<file path="src/rtl/control_multi.sv">
// control_multi: Moore FSM controller for the multi-cycle MIPS datapath.
// Handles R-format, JR, LW, SW, ORI, BEQ and J. Sequences fetch, decode,
// execute, memory and writeback. Memory states wait on mem_ready, and a
// wait longer than WAIT_MAX cycles traps.
// The optional performance counters (cycle_cnt, instr_cnt) are enabled by
// defining MC_PERF_CNT_EN.
module control_multi #(
  parameter int WAIT_MAX = 15,
  parameter int CNT_W    = 32
) (
  input  logic             clk,
  input  logic             rst_n,
  input  logic [5:0]       opcode,
  input  logic [5:0]       funct,
  input  logic             zero,
  input  logic             mem_ready,
  output logic             PCWrite,
  output logic             PCWriteCond,
  output logic             IorD,
  output logic             MemRead,
  output logic             MemWrite,
  output logic             IRWrite,
  output logic             MemtoReg,
  output logic             RegDst,
  output logic             RegWrite,
  output logic             ALUSrcA,
  output logic [1:0]       ALUSrcB,
  output logic [1:0]       ALUOp,
  output logic [1:0]       PCSource,
  output logic             illegal,
  output logic [3:0]       state
`ifdef MC_PERF_CNT_EN
  ,
  output logic [CNT_W-1:0] cycle_cnt,
  output logic [CNT_W-1:0] instr_cnt
`endif
);

  localparam logic [5:0] OP_R   = 6'd0;
  localparam logic [5:0] OP_J   = 6'd2;
  localparam logic [5:0] OP_BEQ = 6'd4;
  localparam logic [5:0] OP_ORI = 6'd13;
  localparam logic [5:0] OP_LW  = 6'd35;
  localparam logic [5:0] OP_SW  = 6'd43;
  localparam logic [5:0] FN_JR  = 6'd8;

  typedef enum logic [3:0] {
    S_START, S_FETCH, S_DECODE, S_MEMADR, S_MEMRD, S_MEMWB, S_MEMWR,
    S_REXE, S_RWB, S_OEXE, S_OWB, S_BR, S_JMP, S_JR, S_TRAP
  } state_t;

  typedef struct packed {
    logic       pc_write;
    logic       pc_write_cond;
    logic       iord;
    logic       mem_read;
    logic       mem_write;
    logic       mem_to_reg;
    logic       reg_dst;
    logic       reg_write;
    logic       alu_src_a;
    logic [1:0] alu_src_b;
    logic [1:0] alu_op;
    logic [1:0] pc_source;
    logic       illegal;
  } ctl_t;

  state_t     state_q, state_d;
  ctl_t       ctl_q, ctl_d;
  logic [7:0] wait_cnt;
  logic       timeout;
  logic       wait_state;

  // The datapath qualifies PCWriteCond with zero itself; the controller only
  // carries the flag through for interface completeness.
  logic unused_ok;
  assign unused_ok = zero;

  assign timeout    = (wait_cnt == 8'(WAIT_MAX)) && !mem_ready;
  assign wait_state = (state_q == S_FETCH) || (state_q == S_MEMRD) ||
                      (state_q == S_MEMWR);

  // Next-state logic: dispatch on opcode in DECODE, stall memory states on mem_ready.
  always_comb begin
    // NOTE: default assignment first so no path leaves state_d unassigned (no latch).
    state_d = state_q;
    unique case (state_q)
      S_START:  state_d = S_FETCH;
      S_FETCH:  if (mem_ready) state_d = S_DECODE;
                else if (timeout) state_d = S_TRAP;
      S_DECODE: begin
        if (opcode == OP_LW || opcode == OP_SW)  state_d = S_MEMADR;
        else if (opcode == OP_R)                 state_d = (funct == FN_JR) ? S_JR : S_REXE;
        else if (opcode == OP_ORI)               state_d = S_OEXE;
        else if (opcode == OP_BEQ)               state_d = S_BR;
        else if (opcode == OP_J)                 state_d = S_JMP;
        else                                     state_d = S_TRAP;
      end
      S_MEMADR: state_d = (opcode == OP_SW) ? S_MEMWR : S_MEMRD;
      S_MEMRD:  if (mem_ready) state_d = S_MEMWB;
                else if (timeout) state_d = S_TRAP;
      S_MEMWR:  if (mem_ready) state_d = S_FETCH;
                else if (timeout) state_d = S_TRAP;
      S_REXE:   state_d = S_RWB;
      S_OEXE:   state_d = S_OWB;
      S_MEMWB, S_RWB, S_OWB, S_BR, S_JMP, S_JR: state_d = S_FETCH;
      S_TRAP:   state_d = S_TRAP;
      default:  state_d = S_TRAP;
    endcase
  end

  // Output decode of the upcoming state, so the outputs can be registered
  // and still line up with the state they belong to.
  always_comb begin
    ctl_d = '0;
    unique case (state_d)
      S_FETCH:  begin ctl_d.mem_read = 1'b1; ctl_d.alu_src_b = 2'b01; end
      S_DECODE: ctl_d.alu_src_b = 2'b11;
      S_MEMADR: begin ctl_d.alu_src_a = 1'b1; ctl_d.alu_src_b = 2'b10; end
      S_MEMRD:  begin ctl_d.mem_read = 1'b1; ctl_d.iord = 1'b1; end
      S_MEMWB:  begin ctl_d.reg_write = 1'b1; ctl_d.mem_to_reg = 1'b1; end
      S_MEMWR:  begin ctl_d.mem_write = 1'b1; ctl_d.iord = 1'b1; end
      S_REXE:   begin ctl_d.alu_src_a = 1'b1; ctl_d.alu_op = 2'b10; end
      S_RWB:    begin ctl_d.reg_write = 1'b1; ctl_d.reg_dst = 1'b1; end
      S_OEXE:   begin ctl_d.alu_src_a = 1'b1; ctl_d.alu_src_b = 2'b10;
                      ctl_d.alu_op = 2'b11; end
      S_OWB:    ctl_d.reg_write = 1'b1;
      S_BR:     begin ctl_d.alu_src_a = 1'b1; ctl_d.alu_op = 2'b01;
                      ctl_d.pc_write_cond = 1'b1; ctl_d.pc_source = 2'b01; end
      S_JMP:    begin ctl_d.pc_write = 1'b1; ctl_d.pc_source = 2'b10; end
      S_JR:     begin ctl_d.pc_write = 1'b1; ctl_d.pc_source = 2'b11; end
      S_TRAP:   ctl_d.illegal = 1'b1;
      default:  ctl_d = '0;
    endcase
  end

  // State, wait counter and registered outputs; reset aborts any access at once.
  always_ff @(posedge clk or negedge rst_n) begin
    if (!rst_n) begin
      state_q  <= S_START;
      wait_cnt <= '0;
      ctl_q    <= '0;
    end else begin
      // NOTE: non-blocking assignments so every register samples pre-edge values.
      state_q  <= state_d;
      ctl_q    <= ctl_d;
      // Counts only while stalled in a memory state; any state change clears it.
      wait_cnt <= (wait_state && state_d == state_q) ? wait_cnt + 8'd1 : 8'd0;
    end
  end

  // Fetch completes in the same cycle mem_ready arrives, so PC and IR loads
  // follow the handshake directly.
  assign PCWrite     = ctl_q.pc_write | ((state_q == S_FETCH) & mem_ready);
  assign IRWrite     = (state_q == S_FETCH) & mem_ready;
  assign PCWriteCond = ctl_q.pc_write_cond;
  assign IorD        = ctl_q.iord;
  assign MemRead     = ctl_q.mem_read;
  assign MemWrite    = ctl_q.mem_write;
  assign MemtoReg    = ctl_q.mem_to_reg;
  assign RegDst      = ctl_q.reg_dst;
  assign RegWrite    = ctl_q.reg_write;
  assign ALUSrcA     = ctl_q.alu_src_a;
  assign ALUSrcB     = ctl_q.alu_src_b;
  assign ALUOp       = ctl_q.alu_op;
  assign PCSource    = ctl_q.pc_source;
  assign illegal     = ctl_q.illegal;
  assign state       = state_q;

`ifdef MC_PERF_CNT_EN
  logic terminal;
  assign terminal = (state_q == S_MEMWB) || (state_q == S_MEMWR) || (state_q == S_RWB) ||
                    (state_q == S_OWB) || (state_q == S_BR) || (state_q == S_JMP) ||
                    (state_q == S_JR);

  // Cycle count while running; instruction count on each retire back into FETCH.
  always_ff @(posedge clk or negedge rst_n) begin
    if (!rst_n) begin
      cycle_cnt <= '0;
      instr_cnt <= '0;
    end else begin
      if (state_q != S_START && state_q != S_TRAP) cycle_cnt <= cycle_cnt + CNT_W'(1);
      if (terminal && state_d == S_FETCH)          instr_cnt <= instr_cnt + CNT_W'(1);
    end
  end
`else
  // Keeps CNT_W referenced when the counters are compiled out.
  logic [CNT_W-1:0] unused_cnt_w;
  assign unused_cnt_w = '0;
`endif

endmodule

</file>
<file path="config.mk">
export PLATFORM = asap7
export DESIGN_NAME = control_multi
export DESIGN_NICKNAME = d
export VERILOG_FILES = /design/src/rtl/control_multi.sv
export SDC_FILE = /design/constraint.sdc
export NUM_CORES = 1
export LEC_CHECK = 0
export ABC_AREA = 1
export BUFFER_PORTS_ARGS = -buffer_cell BUFx2_ASAP7_75t_R
export CORE_MARGIN = 1
export CORE_UTILIZATION = 40
export CORNER = TC
export DETAILED_ROUTE_END_ITERATION = 7
export GPL_TIMING_DRIVEN = 0
export PLACE_DENSITY_LB_ADDON = 0.2
export SLEW_MARGIN = 20
export SYNTH_ARGS = -nofsm -noshare
export SYNTH_HDL_FRONTEND = slang
export SYNTH_SLANG_ARGS = --single-unit
</file>
<file path="constraint.sdc">
# times in ps, capacitances in fF
create_clock -name clk -period 286 [get_ports clk]
set_input_delay 57.2 -clock clk [delete_from_list [all_inputs] [get_ports clk]]
set_output_delay 57.2 -clock clk [all_outputs]
set_load 1 [all_outputs]
</file>
After elaboration in Yosys (flattened, before gate mapping)
Index checks and enable logic that the tools add are counted.
{"block": "totals", "output_inout_bits": 21, "register_bits": 28, "input_bits": 16, "wordCells": 94}
{"block": "op_classes", "add_sub_neg": 1, "eq_ne": 35, "muxes": 26, "reduce_logical": 15, "n_bitwise": 2}
{"cell": "4-bit equality test, second input constant", "n": 13}
{"cell": "4-bit by 3-bit equality test with 1-bit output, second input constant", "n": 8}
{"cell": "4-bit case mux with 8 select lines", "n": 1}
{"cell": "4-bit two-way mux", "n": 7}
{"cell": "2-bit case mux with 3 select lines", "n": 3}
{"cell": "4-bit by 2-bit equality test with 1-bit output, second input constant", "n": 4}
{"cell": "6-bit by 4-bit equality test with 1-bit output, second input constant", "n": 2}
{"cell": "6-bit equality test, second input constant", "n": 2}
{"cell": "1-bit two-way mux", "n": 10}
{"cell": "8-bit by 1-bit adder with 8-bit output, second input constant", "n": 1}
{"cell": "4-bit by 1-bit equality test with 1-bit output, second input constant", "n": 2}
{"cell": "8-bit by 4-bit equality test with 1-bit output, second input constant", "n": 1}
{"cell": "8-bit two-way mux", "n": 1}
{"cell": "2-bit OR reduction", "n": 4}
{"cell": "7-bit OR reduction", "n": 1}
{"cell": "6-bit by 2-bit equality test with 1-bit output, second input constant", "n": 1}
{"cell": "6-bit by 3-bit equality test with 1-bit output, second input constant", "n": 1}
{"cell": "6-bit logical NOT", "n": 1}
{"cell": "3-bit two-way mux", "n": 2}
{"cell": "4-bit equality test", "n": 1}
{"cell": "4-bit logical NOT", "n": 1}
{"cell": "2-bit two-way mux", "n": 2}
{"cell": "4-bit OR reduction", "n": 1}
{"cell": "1-bit logical OR", "n": 3}
{"cell": "other kinds (5)", "n": 6}

Logic depth before layout (Yosys ltp)
Gate-level depths: netlist of the first run.
{"block": "logic_depth", "ltp_word": 10, "depth_mapped": 12, "mapped_depth_nobuf": 11}

Least setup slack after synthesis of the first run
No wires, ideal clock.
{"block": "synth_timing", "path_kind": "register to register", "startpoint": "register state_q[2] (netlist: state[2])", "endpoint": "register wait_cnt[1]", "n_path_buf": 0, "t_arrival_ps": 278.6, "required_time_ps": 258.8, "setup_time_ps": 27.2, "stages_incl_launch_ff": 9, "slack_ps": -19.9, "synth_period_minus_slack_ps": 305.9, "path_cell_list": "DFFASRHQNx1 AND2x2 NAND2x2 NAND2x1 OAI21x1 OAI21x1 NOR2x2 XOR2x2 NOR3x1"}
{"block": "synth_via", "elab_chain_len": 6, "elab_cells_between_ends": 25, "cone_classes": "eq/ne: 14; mux: 6; reduce/logical: 5"}
{"element": "from (decl)", "line": "68", "text": "state_t state_q, state_d;"}
{"element": "from (signal assigned)", "line": "145", "text": "state_q <= state_d;"}
{"element": "4-bit by 3-bit equality test with 1-bit output, or another cell as far along", "line": "87", "text": "unique case (state_q)"}
{"element": "7-bit OR reduction (no source line), or another cell as far along"}
{"element": "4-bit case mux with 8 select lines", "line": "87"}
{"element": "4-bit equality test", "line": "148", "text": "wait_cnt <= (wait_state && state_d == state_q) ? wait_cnt + 8'd1 : 8'd0;"}
{"element": "1-bit logical AND (*)", "line": "148"}
{"element": "8-bit two-way mux (*)", "line": "148"}
{"element": "to (signal assigned)", "line": "148"}
{"element": "to (decl)", "line": "70", "text": "logic [7:0] wait_cnt;"}
Every way passes the cells marked *; elsewhere a longest branch is shown, timed or not.

Worst setup path after layout of the first run
{"block": "layout_timing", "startpoint": "register state_q[3] (netlist: state[3])", "endpoint": "register wait_cnt[1]"}
The elaborated chain is that of the path after synthesis.

==> results of run 1 <==
[flip-flops by register name, indices dropped and copies added (netlist names)]
register / count
wait_cnt: 8
state: 4
ALUOp: 2
ALUSrcB: 2
PCSource: 2
ALUSrcA: 1
IorD: 1
MemRead: 1
MemWrite: 1
MemtoReg: 1
PCWriteCond: 1
RegDst: 1
RegWrite: 1
illegal: 1
[synth_stat cells]
cell,instances,area share
INVx1,38,0.060
DFFASRHQNx1,27,0.37
NAND2x1,23,0.073
NOR2x1,20,0.063
NAND2x2,11,0.058
OAI21x1,10,0.042
AOI21x1,9,0.038
NOR3x1,9,0.052
NOR2x2,8,0.042
AND2x2,6,0.019
NAND3x1,6,0.035
AND3x1,5,0.016
OA21x2,3,0.011
XNOR2x2,3,0.017
XOR2x2,3,0.017
AND2x4,2,0.011
AO21x1,2,0.0063
BUFx4f,2,0.0084
INVx2,2,0.0042
AO221x1,1,0.0053
AOI22x1,1,0.0053
BUFx12f,1,0.0095
BUFx2,1,0.0026
BUFx6f,1,0.0053
INVx3,1,0.0026
INVx5,1,0.0037
INVx8,1,0.0053
NOR3x2,1,0.011
OR2x2,1,0.0032
OR3x1,1,0.0032
TIEHIx1,1,0.0016
[logic make-up (layout without fill, tap and decap cells)]
| family | after synthesis | after routing | synth area share |
|---|---|---|---|
| other cells | 1 | 27 | 0.00158 |
| xor+xnor | 6 | 6 | 0.0347 |
| compound gates | 26 | 26 | 0.108 |
| buf+inv | 48 | 106 | 0.102 |
| flops | 27 | 27 | 0.369 |
| simple gates | 93 | 93 | 0.385 |
[cells in the final DEF, fill, tap and decap left out, types with 2 or more instances in the layout]
master       netlist  routed
NAND2x1           23      19
AOI21x1            9       9
NOR2x2             8      11
OAI21x1           10      10
NOR3x1             9       9
AND2x4             2       4
BUFx3              0      18
DFFASRHQNx1       27      27
OA21x2             3       3
AND3x1             5       5
XOR2x2             3       3
AND2x2             6       4
XNOR2x2            3       3
INVx2              2       4
INVx3              1       2
INVx1             38      35
NAND3x1            6       4
BUFx2              1      36
NOR2x1            20      17
NAND2x2           11      15
BUFx6f             1       6
AO21x1             2       2
NAND3x2            0       2
TIEHIx1            1      27
[critical path, cell delays in order (launching register included)]
cell	delay [ps]
DFFASRHQNx1	69
BUFx12	32
INVx8	9
NOR2x2	12
NAND2x2	28
NOR2x1	18
OAI21x1	15
OAI21x1	15
NOR2x2	19
XOR2x2	49
NOR3x1	19
[layout make-up]
cell class / count / area, sq um
multi-input cells: 125 / 15.4
fillers: 371 / 30.7
flip-flops and latches: 27 / 10.2
clock buffers: 3 / 0.219
clock inverters: 1 / 0.0875
tie cells: 27 / 1.18
inverters: 43 / 2.17
well taps: 60 / 1.75
plain buffers: 5 / 0.714
repair buffers: 54 / 4.49
[routing by layer]
| metal | part of all wire | track usage | vias up | routed length [um] |
|---|---|---|---|---|
| M1 | - | - | 742 | - |
| M2 | 0.38 | 0.109 | 966 | 164 |
| M3 | 0.52 | 0.110 | 67 | 225 |
| M4 | 0.060 | 0.0198 | 21 | 26 |
| M5 | 0.044 | 0.0171 | 0 | 19 |
| M6 | 0 | 0 | 0 | 0 |
| M7 | 0 | 0 | - | 0 |
[worst max-delay path by stage]
stage | depth (start not counted) | slack [ps] | startpoint | end
after floorplan | 8 | -15 | state[2] | wait_cnt[1]
after global placement | 8 | -37 | state[2] | wait_cnt[7]
after detailed placement | 8 | -37 | state[2] | wait_cnt[1]
after CTS | 9 | -26 | state[3] | wait_cnt[1]
after global routing | 11 | -36 | state[3] | ALUSrcB[1]
final | 10 | -26 | state[3] | wait_cnt[1]
[power groups by stage]
stage | logic [mW] | clock network (mW) | registers (mW)
after floorplan | 0.382 | 0 | 0.133
after global placement | 0.446 | 0 | 0.135
after detailed placement | 0.448 | 0 | 0.135
after CTS | 0.484 | 0.0481 | 0.128
after global routing | 0.564 | 0.0506 | 0.129
final | 0.540 | 0.0467 | 0.128
[repair_timing]
| action | in CTS | in global routing |
|---|---|---|
| cloned | 0 | 0 |
| gates resized for setup | 6 | 8 |
| hold buffers | 0 | 0 |
| setup endpoints to repair | 22 | 22 |
| setup buffers | 8 | 12 |
| pin swaps | 11 | 18 |
==> results.yml, run 1 <==
pwr:
  p_leak_nw: 27.5
  powerDensity_mw_per_mm2: 19700
  ir_worst_vdd_v: 0.00705
  combPwrFrac: 0.756
  p_sw_frac: 0.502
  clkPwrFrac: 0.065
  p_int_mw: 0.356
  seqPwrFrac: 0.179
  switching_power_mw: 0.358
  power_mw: 0.714
place:
  hpwl_um: 353
  port_buffers: 34
  dpl-instance-area_sq_um: 33.4
  gp_congestion: 0.530
  dpl.cell_count: 321
  post-place-ws_ps: -37.0
setup_path:
  reg2reg_slack_ps: -26
  reg2reg_to: "wait_cnt[1]"
  crit_type: "flip-flop to flip-flop"
  start_kind: "flip-flop"
  cp.arrival_ps: 344
  endpoint_kind: "flip-flop"
  crit_path_max_fanout: 8
  crit_required_ps: 318
  r2r_start: "state[3]"
  reg2regPathDepth: 10
layout:
  nNetsFinal: 302
  n_antenna_cell: 0
  area_growth_pct: 30.8
  fin_area_sq_um: 36.2
  final_cells: 345
  layout-drive-gt1-share: 0.414
  fin_util: 0.542
global_route:
  grt_first_pass_wirelength_um: 751
  gr-total-overflow: 0
  grt_max_degree: 28
  grt_usage: 0.0528
  grt_pass1_vias: 1777
logic_synthesis:
  ys_warn_count: 1
  yosysSeqAreaShare: 0.369
  yosysUniqueCellTypes: 31
  netlist_area_sq_um: 27.7
  avgSynthCellArea_sq_um: 0.138
  synthCells: 201
  synth-seq-cells: 27
floorplan:
  die_area_sq_um: 107
  io-pin-count: 37
  die_height_um: 10.3
  row_count: 30
  start_util: 0.414
  coreArea_sq_um: 66.9
  die_width_um: 10.3
cts:
  cts_max_level: 1
  cts_tree: "done"
  clockRootBuffer: "BUFx2"
  clk-insertion-delay-late_ps: 53
  clkSinkCount: 27
  cts_buffers: 3
  clk_pin_slew_ps: 49
  clockBufferDepth: 2
timing:
  slew_violations: 0
  fin_crit_sh: 1.09
  slew-limit-headroom: 0.631
  tightestPinTransition_ps: 118
  fin_ws_ps: -25.5
  fin_hold_ws_ps: 12.5
  fin_setup_tns_ps: -390
  timing_hold_violations_final: 0
  clock_skew_ps: 6.92
  fmax_ghz: 3.21
  final-setup-viol-count: 20
  final.min_clock_period_ps: 312
  rsz0062_at_grt: "true"
routing:
  drc: 0
  dr.pass1.iters: 2
  via_count: 1796
  wl_um: 435
  ant_nets: 0
  detail_route.vias_per_cell: 5.21
  dr.first_iter.drc_count: 11
  wire_per_inst_um: 1.26
run_status:
  status: "complete, but fails checks"
  violations: "setup timing"
min_path:
  hp-class: "input pin to asynchronous set/reset pin"
job:
  max_cap_violations: 0
Power figures use the tool's default switching activity.
==> inputs of run 2 (changes only) <==
--- a/config.mk
+++ b/config.mk
@@ -7,12 +7,15 @@
 export LEC_CHECK = 0
 export ABC_AREA = 1
 export BUFFER_PORTS_ARGS = -buffer_cell BUFx2_ASAP7_75t_R
+export CELL_PAD_IN_SITES_DETAIL_PLACEMENT = 1
+export CELL_PAD_IN_SITES_GLOBAL_PLACEMENT = 1
 export CORE_MARGIN = 1
 export CORE_UTILIZATION = 40
 export CORNER = TC
 export DETAILED_ROUTE_END_ITERATION = 7
 export GPL_TIMING_DRIVEN = 0
 export PLACE_DENSITY_LB_ADDON = 0.2
+export SKIP_CTS_REPAIR_TIMING = 1
 export SLEW_MARGIN = 20
 export SYNTH_ARGS = -nofsm -noshare
 export SYNTH_HDL_FRONTEND = slang
==> results.yml, run 2 (synthesized netlist as in run 1, its figures left out) <==
job:
  max_cap_violations: 0
global_route:
  gr-total-overflow: 0
  grt_pass1_vias: 1749
  grt_first_pass_wirelength_um: 763
  grt_max_degree: 28
  grt_usage: 0.0541
layout:
  area_growth_pct: 26.5
  nNetsFinal: 293
  top_register: "wait_cnt"
  fill_cells: 486
  seq_area_sq_um: 10.2
  multi_input_area_sq_um: 15.2
  fin_util: 0.524
  final_common_cell: "INVx1"
  largest_reg_flops: 8
  final_cell_mix: "37 x INVx1, 36 x BUFx2, 27 x DFFASRHQNx1, 27 x TIEHIx1, 21 x NAND2x1"
  layout-drive-gt1-share: 0.373
  n_antenna_cell: 0
pwr:
  p_int_mw: 0.328
  ir_worst_vdd_v: 0.00567
  clkPwrFrac: 0.075
  combPwrFrac: 0.736
  seqPwrFrac: 0.189
  switching_power_mw: 0.346
  p_sw_frac: 0.513
  powerDensity_mw_per_mm2: 19300
  p_leak_nw: 25.5
routing:
  wire_per_inst_um: 1.35
  dr.first_iter.drc_count: 13
  detail_route.vias_per_cell: 5.25
  ant_nets: 0
  top_layer: "M5"
  wl_m3_um: 232
  dr.pass1.iters: 2
  wl_um: 454
  drc: 0
  wl_m2_um: 181
  wl_m4_um: 20
  via_count: 1764
timing:
  tightestPinTransition_ps: 117
  fin_crit_sh: 1.08
  slew-limit-headroom: 0.635
  fin_ws_ps: -23.0
  slew_violations: 0
  fin_hold_ws_ps: 9.71
  final-setup-viol-count: 22
  fmax_ghz: 3.24
  final.min_clock_period_ps: 309
  rsz0062_at_grt: "true"
  clock_skew_ps: 6.72
  timing_hold_violations_final: 0
setup_path:
  slowest_delay_ps: 69
  start_kind: "flip-flop"
  crit_path_max_fanout: 8
  crit_required_ps: 321
  endpoint_kind: "flip-flop"
  cp.arrival_ps: 344
  crit_family: "simple AND/OR/NAND/NOR gates"
  path_cells: "BUFx12 -> INVx8 -> NOR2x2 -> NAND2x2 -> AOI21x1 -> AOI21x1 -> NAND2x2 -> AOI21x1 -> OAI21x1 -> BUFx6f -> NOR3x1"
  path_common_cell: "AOI21x1"
  crit_path_start: "state[3]"
  slowest_stage: "DFFASRHQNx1"
  r2r_start: "state[3]"
  crit_type: "flip-flop to flip-flop"
  cp_num_buf_inv: 3
  reg2reg_slack_ps: -23
floorplan:
  io-pin-count: 37
  start_util: 0.414
  die_width_um: 10.3
  die_height_um: 10.3
  coreArea_sq_um: 66.9
  row_count: 30
  die_area_sq_um: 107
cts:
  clockRootBuffer: "BUFx2"
  cts_tree: "done"
  cts_max_level: 1
  cts_buffers: 3
  clkSinkCount: 27
  clockBufferDepth: 2
  clk-insertion-delay-late_ps: 54
  clk_pin_slew_ps: 52
place:
  gp_congestion: 0.536
  port_buffers: 34
  hpwl_um: 387
run_status:
  violations: "setup timing"
  status: "complete, but fails checks"
min_path:
  hp-class: "input pin to asynchronous set/reset pin"
-- run 2: cell types whose count changed in the layout (fill, tap and decap cells not counted), moves of 2 or more --
| cell | delta |
|---|---|
| NAND2x2 | -2 |
| BUFx6f | -2 |
| NAND2x1 | +2 |
| INVx1 | +2 |
| NOR2x1 | +2 |
| BUFx3 | -6 |
| NOR2x2 | -2 |
-- run 2: final timing paths --
check                      depth (start not counted)     endpoint
max in group asynchronous                          1     MemtoReg
min in group clk                                   4     state[3]
max                                               11  wait_cnt[3]
min                                                1  PCWriteCond
min reg2reg                                        2  wait_cnt[7]
max reg2reg                                       11  wait_cnt[3]
-- run 2: cell type report --
type,count,share of cell area
Buffer,5,0.0212
Clock buffer,3,0.00624
Clock inverter,1,0.00333
Inverter,43,0.0603
Multi-Input combinational cell,125,0.433
Sequential cell,27,0.292
Tap cell,60,0.0499
Tie cell,27,0.0337
Timing Repair Buffer,45,0.101
-- run 2: power groups by stage --
stage               clock (mW)  combinational, mW  sequential [mW]
floorplan                    0              0.382            0.133
global placement             0              0.448            0.135
detailed placement           0              0.450            0.135
CTS                     0.0521              0.451            0.131
global route            0.0557              0.521            0.129
finish                  0.0506              0.496            0.128
-- run 2: metal layers --
layer / track usage / vias up
M6: 0 / 0
M5: 0.0187 / 0
M4: 0.0127 / 29
M1: - / 724
M3: 0.115 / 61
M7: 0 / -
M2: 0.114 / 950
-- run 2: stage by stage --
| stage | std cells | TNS, ps | instance area [sq um] | power, mW | setup WS [ps] |
|---|---|---|---|---|---|
| 2_1_floorplan | 227 | -157 | 29.2 | 0.515 | -14.8 |
| 3_5_place_dp | 321 | -561 | 33.4 | 0.585 | -36.9 |
| 3_3_place_gp | 321 | -523 | 33.4 | 0.583 | -35.3 |
| 5_1_grt | 336 | -616 | 35.1 | 0.706 | -32.6 |
| 6_report | 336 | -389 | 35.1 | 0.675 | -23.0 |
| 4_1_cts | 325 | -735 | 33.8 | 0.635 | -44.3 |
